`src/rtl/mem_block_copier_if.sv`:
```
// Bus bundle for mem_block_copier: control handshake, memory port 1 (read) and port 2 (write).
// Fill ports are present only when MEMCOPY_FILL_EN is defined.
interface mem_block_copier_if #(
   parameter int ADDR_W = 16,
   parameter int DATA_W = 16
);
   logic              start;
   logic [ADDR_W-1:0] src_addr;
   logic [ADDR_W-1:0] dst_addr;
   logic [ADDR_W-1:0] len;
   logic              busy;
   logic              done;
   logic [ADDR_W-1:0] mem_a1;
   logic              mem_read1;
   logic [DATA_W-1:0] mem_r1;
   logic [ADDR_W-1:0] mem_a2;
   logic [DATA_W-1:0] mem_w2;
   logic              mem_write2;
   logic [1:0]        state_dbg;
`ifdef MEMCOPY_FILL_EN
   logic              fill;
   logic [DATA_W-1:0] fill_value;

   modport master (
      input  start, src_addr, dst_addr, len, mem_r1, fill, fill_value,
      output busy, done, mem_a1, mem_read1, mem_a2, mem_w2, mem_write2, state_dbg
   );
   modport slave (
      output start, src_addr, dst_addr, len, mem_r1, fill, fill_value,
      input  busy, done, mem_a1, mem_read1, mem_a2, mem_w2, mem_write2, state_dbg
   );
`else
   modport master (
      input  start, src_addr, dst_addr, len, mem_r1,
      output busy, done, mem_a1, mem_read1, mem_a2, mem_w2, mem_write2, state_dbg
   );
   modport slave (
      output start, src_addr, dst_addr, len, mem_r1,
      input  busy, done, mem_a1, mem_read1, mem_a2, mem_w2, mem_write2, state_dbg
   );
`endif
endinterface

```
`src/rtl/mem_block_copier.sv`:
```
// Block copier (memmove) between port 1 (read) and port 2 (write) of a dual-port memory.
// Optional MEMCOPY_FILL_EN adds a fill mode that writes a constant to the destination.
module mem_block_copier #(
   parameter int ADDR_W = 16,
   parameter int DATA_W = 16
) (
   input  logic                 clk,
   input  logic                 rst_n,
   mem_block_copier_if.master   bus
);

   // Handshake: start is a one-cycle request honoured only in IDLE; busy covers the
   // copy and done pulses for one cycle after the last write, after which start is
   // accepted again. Reads are answered one cycle after the strobe.
   typedef enum logic [1:0] {
      S_IDLE  = 2'd0,
      S_RUN   = 2'd1,
      S_DRAIN = 2'd2,
      S_DONE  = 2'd3
   } state_t;

   state_t            state, state_nx;
   logic              busy_q, busy_d, done_q, done_d;
   logic              rd_q, rd_d, wr_q, wr_d;
   logic              desc_q, desc_d, fill_q, fill_d;
   logic [ADDR_W-1:0] a1_q, a1_d, a2_q, a2_d;
   logic [ADDR_W-1:0] wnext_q, wnext_d, rem_q, rem_d;
   logic [ADDR_W-1:0] step, last_off;
   logic              fill_in, go_desc;

`ifdef MEMCOPY_FILL_EN
   logic [DATA_W-1:0] fval_q, fval_d;
   assign fill_in    = bus.fill;
   assign bus.mem_w2 = fill_q ? fval_q : bus.mem_r1;
`else
   assign fill_in    = 1'b0;
   assign bus.mem_w2 = bus.mem_r1;
`endif

   assign step     = desc_q ? {ADDR_W{1'b1}} : ADDR_W'(1);
   assign last_off = bus.len - ADDR_W'(1);
   // Copying upwards into an overlapping region must start from the top word.
   assign go_desc  = (bus.dst_addr > bus.src_addr) && !fill_in;

   always_ff @(posedge clk or negedge rst_n) begin
      if (!rst_n) state <= S_IDLE;
      else        state <= state_nx;
   end

   always_comb begin
      state_nx = state;
      case (state)
         S_IDLE:  if (bus.start) state_nx = (bus.len == '0) ? S_DRAIN : S_RUN;
         S_RUN:   if (rem_q == '0) state_nx = fill_q ? S_DONE : S_DRAIN;
         S_DRAIN: state_nx = S_DONE;
         S_DONE:  state_nx = S_IDLE;
         default: state_nx = S_IDLE;
      endcase
   end

   always_comb begin
      busy_d  = busy_q;
      done_d  = 1'b0;
      rd_d    = rd_q;
      wr_d    = wr_q;
      a1_d    = a1_q;
      a2_d    = a2_q;
      wnext_d = wnext_q;
      rem_d   = rem_q;
      desc_d  = desc_q;
      fill_d  = fill_q;
`ifdef MEMCOPY_FILL_EN
      fval_d  = fval_q;
`endif
      case (state)
         S_IDLE: begin
            if (bus.start) begin
               busy_d = 1'b1;
               desc_d = go_desc;
               fill_d = fill_in;
               rem_d  = last_off;
`ifdef MEMCOPY_FILL_EN
               fval_d = bus.fill_value;
`endif
               // A zero-length request passes through DRAIN with no strobe raised.
               if (bus.len != '0) begin
                  if (fill_in) begin
                     wr_d    = 1'b1;
                     a2_d    = bus.dst_addr;
                     wnext_d = bus.dst_addr + ADDR_W'(1);
                  end else begin
                     rd_d    = 1'b1;
                     a1_d    = go_desc ? bus.src_addr + last_off : bus.src_addr;
                     wnext_d = go_desc ? bus.dst_addr + last_off : bus.dst_addr;
                  end
               end
            end
         end
         S_RUN: begin
            if (fill_q) begin
               if (rem_q == '0) begin
                  wr_d   = 1'b0;
                  busy_d = 1'b0;
                  done_d = 1'b1;
               end else begin
                  a2_d    = wnext_q;
                  wnext_d = wnext_q + ADDR_W'(1);
                  rem_d   = rem_q - ADDR_W'(1);
               end
            end else begin
               // Write of the word read last cycle, alongside the next read.
               wr_d    = 1'b1;
               a2_d    = wnext_q;
               wnext_d = wnext_q + step;
               if (rem_q == '0) begin
                  rd_d = 1'b0;
               end else begin
                  a1_d  = a1_q + step;
                  rem_d = rem_q - ADDR_W'(1);
               end
            end
         end
         S_DRAIN: begin
            wr_d   = 1'b0;
            busy_d = 1'b0;
            done_d = 1'b1;
         end
         default: ;
      endcase
   end

   always_ff @(posedge clk or negedge rst_n) begin
      if (!rst_n) begin
         busy_q  <= 1'b0;
         done_q  <= 1'b0;
         rd_q    <= 1'b0;
         wr_q    <= 1'b0;
         a1_q    <= '0;
         a2_q    <= '0;
         wnext_q <= '0;
         rem_q   <= '0;
         desc_q  <= 1'b0;
         fill_q  <= 1'b0;
`ifdef MEMCOPY_FILL_EN
         fval_q  <= '0;
`endif
      end else begin
         busy_q  <= busy_d;
         done_q  <= done_d;
         rd_q    <= rd_d;
         wr_q    <= wr_d;
         a1_q    <= a1_d;
         a2_q    <= a2_d;
         wnext_q <= wnext_d;
         rem_q   <= rem_d;
         desc_q  <= desc_d;
         fill_q  <= fill_d;
`ifdef MEMCOPY_FILL_EN
         fval_q  <= fval_d;
`endif
      end
   end

   assign bus.busy       = busy_q;
   assign bus.done       = done_q;
   assign bus.mem_a1     = a1_q;
   assign bus.mem_read1  = rd_q;
   assign bus.mem_a2     = a2_q;
   assign bus.mem_write2 = wr_q;
   assign bus.state_dbg  = state;

endmodule

```
`src/flat_wrapper.sv`:
```
// flat-port wrapper written by rule: the top's interface ports become plain ports
module mem_block_copier_flat 
#(
   parameter int ADDR_W = 16,
   parameter int DATA_W = 16
)
  (clk, rst_n, bus_start, bus_src_addr, bus_dst_addr, bus_len, bus_mem_r1, bus_busy, bus_done, bus_mem_a1, bus_mem_read1, bus_mem_a2, bus_mem_w2, bus_mem_write2, bus_state_dbg);
  mem_block_copier_if #(.ADDR_W(ADDR_W), .DATA_W(DATA_W)) bus_i ();
  input  logic clk;
  input  logic rst_n;
  input wire logic [$bits(bus_i.start)-1:0] bus_start;
  input wire logic [$bits(bus_i.src_addr)-1:0] bus_src_addr;
  input wire logic [$bits(bus_i.dst_addr)-1:0] bus_dst_addr;
  input wire logic [$bits(bus_i.len)-1:0] bus_len;
  input wire logic [$bits(bus_i.mem_r1)-1:0] bus_mem_r1;
  output wire logic [$bits(bus_i.busy)-1:0] bus_busy;
  output wire logic [$bits(bus_i.done)-1:0] bus_done;
  output wire logic [$bits(bus_i.mem_a1)-1:0] bus_mem_a1;
  output wire logic [$bits(bus_i.mem_read1)-1:0] bus_mem_read1;
  output wire logic [$bits(bus_i.mem_a2)-1:0] bus_mem_a2;
  output wire logic [$bits(bus_i.mem_w2)-1:0] bus_mem_w2;
  output wire logic [$bits(bus_i.mem_write2)-1:0] bus_mem_write2;
  output wire logic [$bits(bus_i.state_dbg)-1:0] bus_state_dbg;
  assign bus_i.start = bus_start;
  assign bus_i.src_addr = bus_src_addr;
  assign bus_i.dst_addr = bus_dst_addr;
  assign bus_i.len = bus_len;
  assign bus_i.mem_r1 = bus_mem_r1;
  assign bus_busy = bus_i.busy;
  assign bus_done = bus_i.done;
  assign bus_mem_a1 = bus_i.mem_a1;
  assign bus_mem_read1 = bus_i.mem_read1;
  assign bus_mem_a2 = bus_i.mem_a2;
  assign bus_mem_w2 = bus_i.mem_w2;
  assign bus_mem_write2 = bus_i.mem_write2;
  assign bus_state_dbg = bus_i.state_dbg;
  mem_block_copier #(.ADDR_W(ADDR_W), .DATA_W(DATA_W)) u_core (.clk(clk), .rst_n(rst_n), .bus(bus_i));
endmodule
```
`config.mk`:
```
export PLATFORM = asap7
export DESIGN_NAME = mem_block_copier_flat
export DESIGN_NICKNAME = d
export VERILOG_FILES = /design/src/rtl/mem_block_copier_if.sv /design/src/rtl/mem_block_copier.sv /design/src/flat_wrapper.sv
export SDC_FILE = /design/constraint.sdc
export NUM_CORES = 1
export LEC_CHECK = 0
export BUFFER_PORTS_ARGS = -buffer_cell BUFx2_ASAP7_75t_R
export CAP_MARGIN = 20
export CORE_MARGIN = 0.75
export CORE_UTILIZATION = 35
export CORNER = BC
export CTS_BUF_LIST = BUFx8_ASAP7_75t_R
export CTS_CLUSTER_SIZE = 20
export DETAILED_ROUTE_END_ITERATION = 8
export SLEW_MARGIN = 10
export SYNTH_ARGS = -nofsm -noshare
export SYNTH_HDL_FRONTEND = slang
export SYNTH_SLANG_ARGS = --single-unit
```
`constraint.sdc`:
```
# times in ps, capacitances in fF
create_clock -name clk -period 450 [get_ports clk]
set_clock_uncertainty 15 [all_clocks]
set_input_delay 67.5 -clock clk [delete_from_list [all_inputs] [get_ports clk]]
set_output_delay 67.5 -clock clk [all_outputs]
set_load 0.5 [all_outputs]
```
# Yosys cells after proc, flatten, opt, wreduce, memory -nomap -nowiden
# Index checks and enable logic that the tools add are counted.
[op_classes] n_shift=0 reduce_logical=14 mul=0 addsub=6 n_bitwise=1 eq_ne=7 div_mod_pow=0 magnitude_cmp=1 muxes=25
[ops] cell="$mux 16" n=10
[ops] cell="$pmux 16 s2" n=3
[ops] cell="$add 16x16->16" n=4
[ops] cell="$logic_not 16->1" n=2
[ops] cell="$sub 16x1->16 const B" n=2
[ops] cell="$gt 16x16->1" n=1
[ops] cell="$reduce_bool 16->1" n=1
[ops] cell="$reduce_and 4->1" n=3
[ops] cell="$pmux 2 s4" n=1
[ops] cell="$mux 2" n=3
[ops] cell="$pmux 1 s2" n=3
[ops] cell="$reduce_and 3->1" n=2
[ops] cell="$mux 1" n=5
[ops] cell="$eq 2x2->1 const B" n=2
[ops] cell="$ne 2x1->1 const B" n=2
[ops] cell="$ne 2x2->1 const B" n=2
[ops] cell="$reduce_and 2->1" n=2
[ops] cell="$reduce_bool 2->1" n=2
[ops] cell="$reduce_bool 3->1" n=1
[ops] cell="$eq 2x1->1 const B" n=1
[ops] cell="$logic_not 2->1" n=1
[ops] cell="$not 1->1" n=1
[totals] elab_cells=64 latch_bits=0 mem_bits_rw=0 regBits=71 memories=0 out_inout_bits=54 rom_bits=0

# Logic depth before layout (Yosys ltp)
# Gate-level depths: netlist of run 1.
[logic_depth] depth_word=6 mapped_depth=15 ltp_nobuf=12

# Least setup slack after synthesis of run 1
# OpenSTA, ideal clock, no wires.
[synth_path] path_kind="register to register" startpoint="register u_core.desc_q" endpoint="register u_core.wnext_q[12]" stages_incl_launch_ff=16 setup_slack_ps=48.9 setup_time_ps=14.8 n_path_buf=3 required_ps=420.2 arrival_time_ps=371.3 path_cell_list="DFFASRHQNx1 BUFx2 INVx1 BUFx2 BUFx2 FAx1 AND4x1 OA21x2 AO21x1 OR4x1 AO22x1 OR4x1 OA21x2 AO21x1 NAND2x1 OA211x2"
[synth_via] elab_chain_cells=3
[synth_lines] item="start: declaration" line="mem_block_copier.sv:25" source="logic desc_q, desc_d, fill_q, fill_d;"
[synth_lines] item="start signal: assignment" line="mem_block_copier.sv:156" source="desc_q <= desc_d;"
[synth_lines] item="$mux 16" line="mem_block_copier.sv:40" source="assign step = desc_q ? {ADDR_W{1'b1}} : ADDR_W'(1);"
[synth_lines] item="$add 16x16->16" line="mem_block_copier.sv:114" source="wnext_d = wnext_q + step;"
[synth_lines] item="$pmux 16 s2" line="mem_block_copier.sv:75" source="case (state)"
[synth_lines] item="end signal: assignment" line="mem_block_copier.sv:154" source="wnext_q <= wnext_d;"
[synth_lines] item="end: declaration" line="mem_block_copier.sv:27" source="logic [ADDR_W-1:0] wnext_q, wnext_d, rem_q, rem_d;"
# No other way between the ends.
# A chain may end at the register's enable or synchronous reset.

# Worst setup path in the final report of run 1
[layout_path] startpoint="register u_core.rem_q[2]" endpoint="register u_core.rem_q[13]"
[layout_via] elab_chain_cells=3
[layout_lines] item="start: declaration" line="mem_block_copier.sv:27"
[layout_lines] item="start signal: assignment" line="mem_block_copier.sv:155" source="rem_q <= rem_d;"
[layout_lines] item="$sub 16x1->16 or $logic_not 16->1 (tied branches)"
[layout_lines] item="$mux 16 or $ne 2x2->1 (tied branches)"
[layout_lines] item="$pmux 16 s2 or $reduce_and 3->1 (tied branches)"
# Several ways; a longest one is shown, not always the timed one. The select of a mux whose other input is x is not followed.

==> run metrics, run 1 <==
cts repair resizes=0; Mapped Area=124.0 µm²; Setup crit end kind=register; status=complete, no violations; TritonRoute pass-1 iters=6; Num CTS Buffers=9; async set or reset register ratio after synthesis=1.000; CTS tree=done; final setup margin=between 40 and 50 ps; port bufs=88; worst rel slew slack=0.5447; Die Span X=~20 µm; final non-filler cell total=about 1.3k; unrepaired setup endpoints after global routing=false; final WL=between 3000 and 4000 µm; slowest cell on the critical path=DFFASRHQNx1; top cells by count, synth=INVx1, AO21x1, BUFx2; Power Dens Cells=18020 nW/µm²; maxcap violations=0; max-slew violations=0; IO Pins=121; worst-case clock buffer depth=2; Final ANT Viol Nets=0; Power Total=about 0.0024 W; post-DP HPWL=approximately 2400 µm; starting density of the core=0.3541; hold-fix buffers at CTS=0; leak pwr=roughly 80 nW; setup_tns=0 ps; worst-margin pin slew=between 100 and 150 ps; Rows=slightly below 70; cell with the most instances after synthesis=INVx1; GRT Total Usage=0.08911; dominant cell type by area after synthesis=DFFASRHQNx1; number of global-route vias before repair=8514; crit-path max FO=19; Nets=~1.2k; sequential area share after synthesis=0.2171; top cells by area, synth=DFFASRHQNx1, XNOR2x2, AO21x1, BUFx2, OA21x2; Setup crit start kind=register; CP Data Arrival Time=approximately 410 ps; Setup WS pre-CTS=around 35 ps; Tcrit/Tclk final=0.8893; DR vias=approximately 10k; CP Cell Sequence=AND5x1 > AND4x1 > AND3x1 > AND3x1 > AND3x1 > AND3x1 > AOI21x1 > AO21x2 > BUFx3 > AOI21x1 > AO21x1; Setup CP Type=register to register; Mapped Cells=1018; Area Overhead vs Synth=9.632%; final setup violation count=0; minimum clock period after layout=between 400 and 500 ps; share of cells above drive strength 1=0.3684; DRC=0; Starting DRT DRC Count=265; first-pass GRT wire length=between 4000 and 5000 µm; CP peak stage delay=~53 ps; diode count=0; largest net degree at the start of global routing=72; Clk Latency, worst-skew pair=44 ps; Main synth FF type=DFFASRHQNx1; Final Hold Vio Count=0; Post-CTS Setup Inserts=0; GR Overflow Total=0; Syn Area/Cell=roughly 0.12 µm²; RePlAce Congestion=between 0.5 and 0.6; register bit total from synthesis=71; Clock Sinks=between 70 and 80; Placed Area=132.4 µm²; vias per cell=7.867; Reg clk slew, reported paths=about 14 ps; fmax=2499 MHz; HP Class=input port to asynchronous set/reset pin; peak supply drop=~4.4 mV; CTS root buffer=BUFx8; Inst Count DP=1241; top-area cell type share of the netlist area=0.2171; Die Span Y=approximately 20 µm; Core ar.=350.1 µm²; CP Data Required Time=roughly 460 ps; Ys Warns=1; Synth cell types=43; critical path's most frequent cell=AND3x1; H-tree depth=3; design area=approximately 140 µm²; die area=412.9 µm²; Routed WL per cell=~2.4 µm
## layer usage
metal | track usage | vias to the layer above | wire (µm)
M7 | 0 | - | 0
M1 | - | 3689 | -
M5 | 0.01265 | 10 | 48
M6 | 0.0007710 | 0 | 0
M3 | 0.1835 | 558 | 1542
M4 | 0.01462 | 77 | 245
M2 | 0.2202 | 5570 | 1233
## placed cells by master (no fill, tap or decap), drive strengths merged, types with 24 or more instances in the layout
cell type / count
AND2: 59
AND3: 53
AND4: 24
AO21: 93
AOI21: 36
BUF: 115
DFFASRHQN: 71
INV: 100
NAND2: 47
NOR2: 32
OA21: 54
OA211: 28
OAI21: 39
OR3: 49
TIEHI: 71
XNOR2: 81
## kinds of logic after synthesis
kind of cell | after synthesis | synth area share
AO/OA/AOI/OAI | 327 | 0.3050
AND/OR/NAND/NOR | 308 | 0.2303
buffers and inverters | 185 | 0.08691
XOR/XNOR | 100 | 0.1294
flip-flops | 71 | 0.2171
adder cells (fa/ha/maj) | 26 | 0.03105
other | 1 | 0.0003528
## state kept, by name, summed over array words and instances, names as in the netlist
name and cells:
u_core.bus.busy 1, u_core.wnext_q 16, u_core.bus.mem_read1 1, u_core.bus.mem_a2 16
u_core.desc_q 1, u_core.bus.mem_a1 16, u_core.bus.done 1, u_core.bus.state_dbg 2
u_core.rem_q 16, u_core.bus.mem_write2 1
## worst max-delay path: cells and delay by family (launching register included)
family	cells	cell delay, ps
and+or+nand+nor	6	199
AOI/OAI and AO/OA	4	79
DFF	1	53
buffers and inverters	1	32
## report_power, final
part | internal [W] | leakage (nW) | total (W) | switching, W
sequential | 0.000429 | 8.55 | 0.000584 | 0.000154
clock | 0.000104 | 1.99 | 0.000218 | 0.000114
combinational | 0.000811 | 69.9 | 0.00165 | 0.000837
total | 0.00134 | 80.4 | 0.00245 | 0.00111
## worst paths after layout
check / start / to / slack, ps / depth (start not counted)
worst max-delay path: u_core.rem_q[2]$_DFFE_PN0P_ / u_core.rem_q[13]$_DFFE_PN0P_ / 50 / 11
worst min-delay path: rst_n / u_core.bus.mem_a2[10]$_DFFE_PN0P_ / 21 / 1
worst max register to register: u_core.rem_q[2]$_DFFE_PN0P_ / u_core.rem_q[13]$_DFFE_PN0P_ / 50 / 11
worst min register to register: u_core.bus.mem_a2[7]$_DFFE_PN0P_ / u_core.bus.mem_a2[7]$_DFFE_PN0P_ / 25 / 1
max in group asynchronous: rst_n / u_core.bus.mem_a1[12]$_DFFE_PN0P_ / 316 / 3
min in group clk: u_core.bus.mem_a2[7]$_DFFE_PN0P_ / u_core.bus.mem_a2[7]$_DFFE_PN0P_ / 25 / 1
## through the flow
stage,hold slack [ps],util
2_1_floorplan,23.13,-
3_3_place_gp,24.71,0.3781
3_5_place_dp,25.06,0.3781
4_1_cts,25.28,0.3866
5_1_grt,21.58,0.3882
6_report,21.05,0.3882
## area by class of cell
type | instances | area, µm²
clock buffers | 9 | 1.575
clock inverters | 7 | 1.400
fillers | 1818 | 214.2
inverters | 96 | 4.199
multi-input cells | 761 | 86.24
flip-flops and latches | 71 | 26.91
well taps | 138 | 4.024
tie cells | 71 | 3.106
repair buffers | 106 | 8.456
(Power assumes the default switching activity.)
==> run 2: changes to the inputs <==
Settings changed: CORE_MARGIN 0.75 to 1.
==> run 2 against run 1 <==
  * Sequential power is essentially flat
  * Design area shrank 1.0%
  * First-iteration DRC count grew 15%
  * Flip-flop and latch count is the same
  * Die area grew 5.0%
  * Critical path depth shrank 1
  * Non-clock buffer count shrank 1
  * Register-to-register slack gained 2 ps
  * Critical path type unchanged
  * Critical endpoint is now u_core.rem_q[5]$_DFFE_PN0P_
  * Largest power group unchanged
==> run metrics, run 2 (same netlist as run 1, synthesis figures left out) <==
DRC=0; Clk Latency, worst-skew pair=around 43 ps; Final Hold Vio Count=0; routed wl M3=between 1500 and 2000 µm; Routed WL per cell=~2.5 µm; commonest non-fill, non-tap cell in the layout=INVx1; Power Total=0.002426 W; crit-path max FO=20; Die Span Y=about 21 µm; Final ANT Viol Nets=0; hold-fix buffers at CTS=0; fmax=roughly 2500 MHz; largest net degree at the start of global routing=between 60 and 70; Routed M4 length=~240 µm; Fillers=~1.8k; worst-case clock buffer depth=2; CP Data Arrival Time=between 400 and 500 ps; Int Power=roughly 0.0013 W; NetSw=around 0.0011 W; Post-CTS Setup Inserts=0; first-pass GRT wire length=roughly 4700 µm; DR vias=roughly 9.8k; CP Data Required Time=474 ps; slowest cell on the critical path=DFFASRHQNx1; Setup CP Type=register to register; Core ar.=approximately 350 µm²; post-DP HPWL=about 2400 µm; Power Dens Cells=18030 nW/µm²; H-tree depth=3; IO Pins=121; critical path's most frequent cell=AND3x1; CP peak stage delay=about 54 ps; HP Class=register to register; Setup crit start kind=register; RePlAce Congestion=approximately 0.57; setup_tns=0 ps; TritonRoute pass-1 iters=4; final setup violation count=0; peak supply drop=approximately 5.6 mV; leak pwr=~80 nW; Nets=roughly 1.2k; number of global-route vias before repair=around 8.7k; minimum clock period after layout=approximately 400 ps; vias per cell=roughly 7.8; Num CTS Buffers=9; Tcrit/Tclk final=0.8842; highest metal used=M5; Comb pwr share=0.676; Inst Count DP=roughly 1.2k; final WL=between 3000 and 4000 µm; CP Cell Sequence=AND5x1 > AND4x1 > AND3x1 > AND3x1 > AND3x1 > AND3x1 > AOI21x1 > AO21x2 > OA211x2 > AO21x1; status=complete, no violations; share of cells above drive strength 1=0.3670; maxcap violations=0; Area Overhead vs Synth=8.526%; power share of the clock group=0.083; GR Overflow Total=0; Setup crit end kind=register; CTS root buffer=BUFx8; max-slew violations=0; Reg clk slew, reported paths=~14 ps; DRT M2 WL=approximately 1300 µm; Die Span X=20.82 µm; switching part of the total=0.4498; cts repair resizes=0; CTS tree=done; die area=roughly 430 µm²; port bufs=between 80 and 90; Rows=roughly 70; Clock Sinks=71; unrepaired setup endpoints after global routing=false; Seq pwr share=0.241; worst rel slew slack=0.3365; diode count=0; final non-filler cell total=1258; starting density of the core=0.3541; worst-margin pin slew=212.3 ps; Starting DRT DRC Count=around 300; GRT Total Usage=0.08552; most frequent cells in the layout=INVx1, AO21x1, BUFx2
run 2: changes by cell type in the layout (fill, tap and decap cells not counted):
| cell | previous run | this run |
|---|---|---|
| BUFx12f | 1 | 0 |
| BUFx16f | 1 | 0 |
| BUFx3 | 15 | 17 |
| BUFx6f | 1 | 0 |
| CKINVDCx5p33 | 1 | 0 |
| CKINVDCx6p67 | 2 | 0 |
| INVx1 | 96 | 97 |
| INVx3 | 0 | 1 |
| INVx4 | 2 | 3 |
run 2: stage by stage:
stage               hold WS (ps)    util  setup WS (ps)  instance area [µm²]
global placement           24.69  0.3781          37.63                132.4
CTS                        24.91  0.3843          51.12                134.5
detailed placement         24.67  0.3781          33.73                132.4
floorplan                  23.13       -          48.92                127.0
finish                     24.34  0.3843          52.10                134.5
global route               25.41  0.3843          41.06                134.5
run 2: final cells by class:
type,instances,area (µm²),share of cell area
multi-input combinational,761,86.24,0.6410
sequential,71,26.91,0.2000
timing repair buffer,105,7.902,0.05873
inverter,96,4.199,0.03121
tap,138,4.024,0.02991
tie,71,3.106,0.02308
clock buffer,9,1.575,0.01170
clock inverter,7,0.5832,0.004335
run 2: layer usage:
layer	vias up	global-route usage
M7	-	0
M5	0	0.01556
M2	5506	0.2030
M4	88	0.01906
M6	0	0
M1	3688	-
M3	509	0.1761
run 2: path summary, 6_finish.rpt:
path                            slack, ps  cells past startpoint                               end                              from
worst max-delay path                   52                     10       u_core.rem_q[5]$_DFFE_PN0P_       u_core.rem_q[2]$_DFFE_PN0P_
worst min-delay path                   24                      1  u_core.bus.mem_a2[7]$_DFFE_PN0P_  u_core.bus.mem_a2[7]$_DFFE_PN0P_
worst max register to register         52                     10       u_core.rem_q[5]$_DFFE_PN0P_       u_core.rem_q[2]$_DFFE_PN0P_
worst min register to register         24                      1  u_core.bus.mem_a2[7]$_DFFE_PN0P_  u_core.bus.mem_a2[7]$_DFFE_PN0P_
max in group asynchronous             295                      2     u_core.wnext_q[8]$_DFFE_PN0P_                             rst_n
min in group asynchronous              53                      1     u_core.wnext_q[5]$_DFFE_PN0P_                             rst_n
run 2: power by group through the flow:
stage / clock network, W / registers [W] / logic [W]
3_5_place_dp: 0 / 0.000588 / 0.00164
5_1_grt: 0.000211 / 0.000593 / 0.00171
3_3_place_gp: 0 / 0.000587 / 0.00163
4_1_cts: 0.000204 / 0.000583 / 0.00164
6_report: 0.000202 / 0.000584 / 0.00164
2_1_floorplan: 0 / 0.000519 / 0.00150
run 2: critical path, delay by kind of cell, from the launching register on:
kind / cells / cell delay [ps]
AO/OA/AOI/OAI: 4 / 119
AND/OR/NAND/NOR: 6 / 198
flip-flops: 1 / 54
==> run 3: changes to the inputs <==
Settings changed: ABC_CLOCK_PERIOD_IN_PS set to 496, CORE_UTILIZATION 35 to 55, PLACE_DENSITY set to 0.78.
Clock period 450 ps to 496 ps, I/O delays scaled along.
==> run 3 against run 2 <==
  * Routed wire length is 11% lower
  * Sequential share of layout area is 0.14 points higher
  * Sequential power is 8.2% lower
==> run metrics, run 3 (same netlist as run 1, synthesis figures left out) <==
Clock Sinks=71; Reg-to-Reg End=u_core.rem_q[8]$_DFFE_PN0P_; worst-case clock buffer depth=2; peak supply drop=approximately 6.3 mV; Core ar.=222.1 µm²; Tcrit/Tclk final=0.8659; most frequent cells in the layout=INVx1, AO21x1, BUFx2; Final Hold Vio Count=0; Starting DRT DRC Count=approximately 230; worst hold slack=about 22 ps; CTS tree=done; setup_tns=0 ps; Setup crit end kind=register; Fillers=around 1.2k; reg2reg setup slack=82 ps; CP Data Arrival Time=451 ps; FF-to-FF Start=u_core.rem_q[2]$_DFFE_PN0P_; DRC=0; Routed WL per cell=roughly 2.3 µm; cts repair resizes=0; HP Class=input port to asynchronous set/reset pin; Die Span X=approximately 17 µm; H-tree depth=3; Post-CTS Setup Inserts=0; worst-margin pin slew=between 100 and 150 ps; fmax=~2300 MHz; Area Overhead vs Synth=7.786%; maxcap violations=0; Setup CP Type=input port to register; Reg clk slew, reported paths=between 10 and 15 ps; post-DP HPWL=2125 µm; Reg2Reg Depth=10; CTS root buffer=BUFx8; number of global-route vias before repair=roughly 8.7k; hold-fix buffers at CTS=0; IO Pins=121; GR Overflow Total=0; Num CTS Buffers=9; Nets=between 1k and 1.5k; leak pwr=between 70 and 80 nW; unrepaired setup endpoints after global routing=false; vias per cell=between 8 and 9; diode count=0; first-pass GRT wire length=between 4000 and 5000 µm; commonest non-fill, non-tap cell in the layout=INVx1; CP Data Required Time=between 500 and 600 ps; Final ANT Viol Nets=0; Rows=between 50 and 60; largest net degree at the start of global routing=72; status=complete, no violations; minimum clock period after layout=around 430 ps; max-slew violations=0; Setup crit start kind=input port; starting density of the core=0.5581; final setup violation count=0; Clk Latency, worst-skew pair=a little over 40 ps; share of cells above drive strength 1=0.3623; port bufs=88; GRT Total Usage=0.1151; Die Span Y=approximately 17 µm; worst rel slew slack=0.6622; RePlAce Congestion=~0.6; DR vias=between 9k and 10k; die area=between 200 and 300 µm²; final WL=2760 µm; Power Dens Cells=roughly 16000 nW/µm²; crit-path max FO=25; TritonRoute pass-1 iters=6
## run 3: cell type report
| class | instances | area [µm²] | share of cell area |
|---|---|---|---|
| Tap cell | 110 | 3.208 | 0.02400 |
| Tie cell | 71 | 3.106 | 0.02324 |
| Inverter | 96 | 4.199 | 0.03142 |
| Clock inverter | 7 | 0.3937 | 0.002946 |
| Clock buffer | 9 | 1.575 | 0.01178 |
| Sequential cell | 71 | 26.91 | 0.2014 |
| Timing Repair Buffer | 100 | 7.990 | 0.05979 |
| Multi-Input combinational cell | 761 | 86.24 | 0.6454 |
## run 3: per-stage QoR
stage / setup WS (ps) / cells / utilization / instance area [µm²] / total power [W]
after floorplan: 94.92 / 1088 / - / 127.0 / 0.001832
after global placement: 32.42 / 1207 / 0.5898 / 131.0 / 0.001979
after detailed placement: 30.19 / 1207 / 0.5898 / 131.0 / 0.001995
after CTS: 72.44 / 1223 / 0.5987 / 133.0 / 0.002162
after global routing: 61.64 / 1225 / 0.6016 / 133.6 / 0.002245
final: 66.51 / 1225 / 0.6016 / 133.6 / 0.002173
## run 3: layer usage
metal	wire length, µm	track usage
M6	0	0.0008783
M4	297	0.01952
M5	67	0.02365
M3	1394	0.2406
M2	1000	0.2737
M7	0	0
## run 3: where the power goes
part           internal, W  switching, W  total, W
combinational     0.000728      0.000741   0.00147
sequential        0.000390      0.000146  0.000536
clock            0.0000865     0.0000816  0.000168
## run 3: worst max-delay path, cell delays in order
cell and delay [ps]:
BUFx2 17, OR4x1 34, OR4x1 43, OR3x1 36, OR4x1 38, AO21x2 29, NAND2x2 32, AOI21x1 16
AO21x2 51, OA211x2 49, AO21x1 17
## run 3: worst max-delay path by stage
stage	depth (start not counted)	start	to	slack, ps
finish	11	bus_len[0]	u_core.rem_q[8]$_DFFE_PN0P_	67
global route	11	bus_len[0]	u_core.rem_q[5]$_DFFE_PN0P_	62
CTS	11	bus_len[0]	u_core.rem_q[8]$_DFFE_PN0P_	72
detailed placement	11	bus_len[0]	u_core.rem_q[8]$_DFFE_PN0P_	30
global placement	11	bus_len[0]	u_core.rem_q[5]$_DFFE_PN0P_	32
floorplan	15	u_core.desc_q$_DFFE_PN0P_	u_core.wnext_q[12]$_DFFE_PN0P_	95
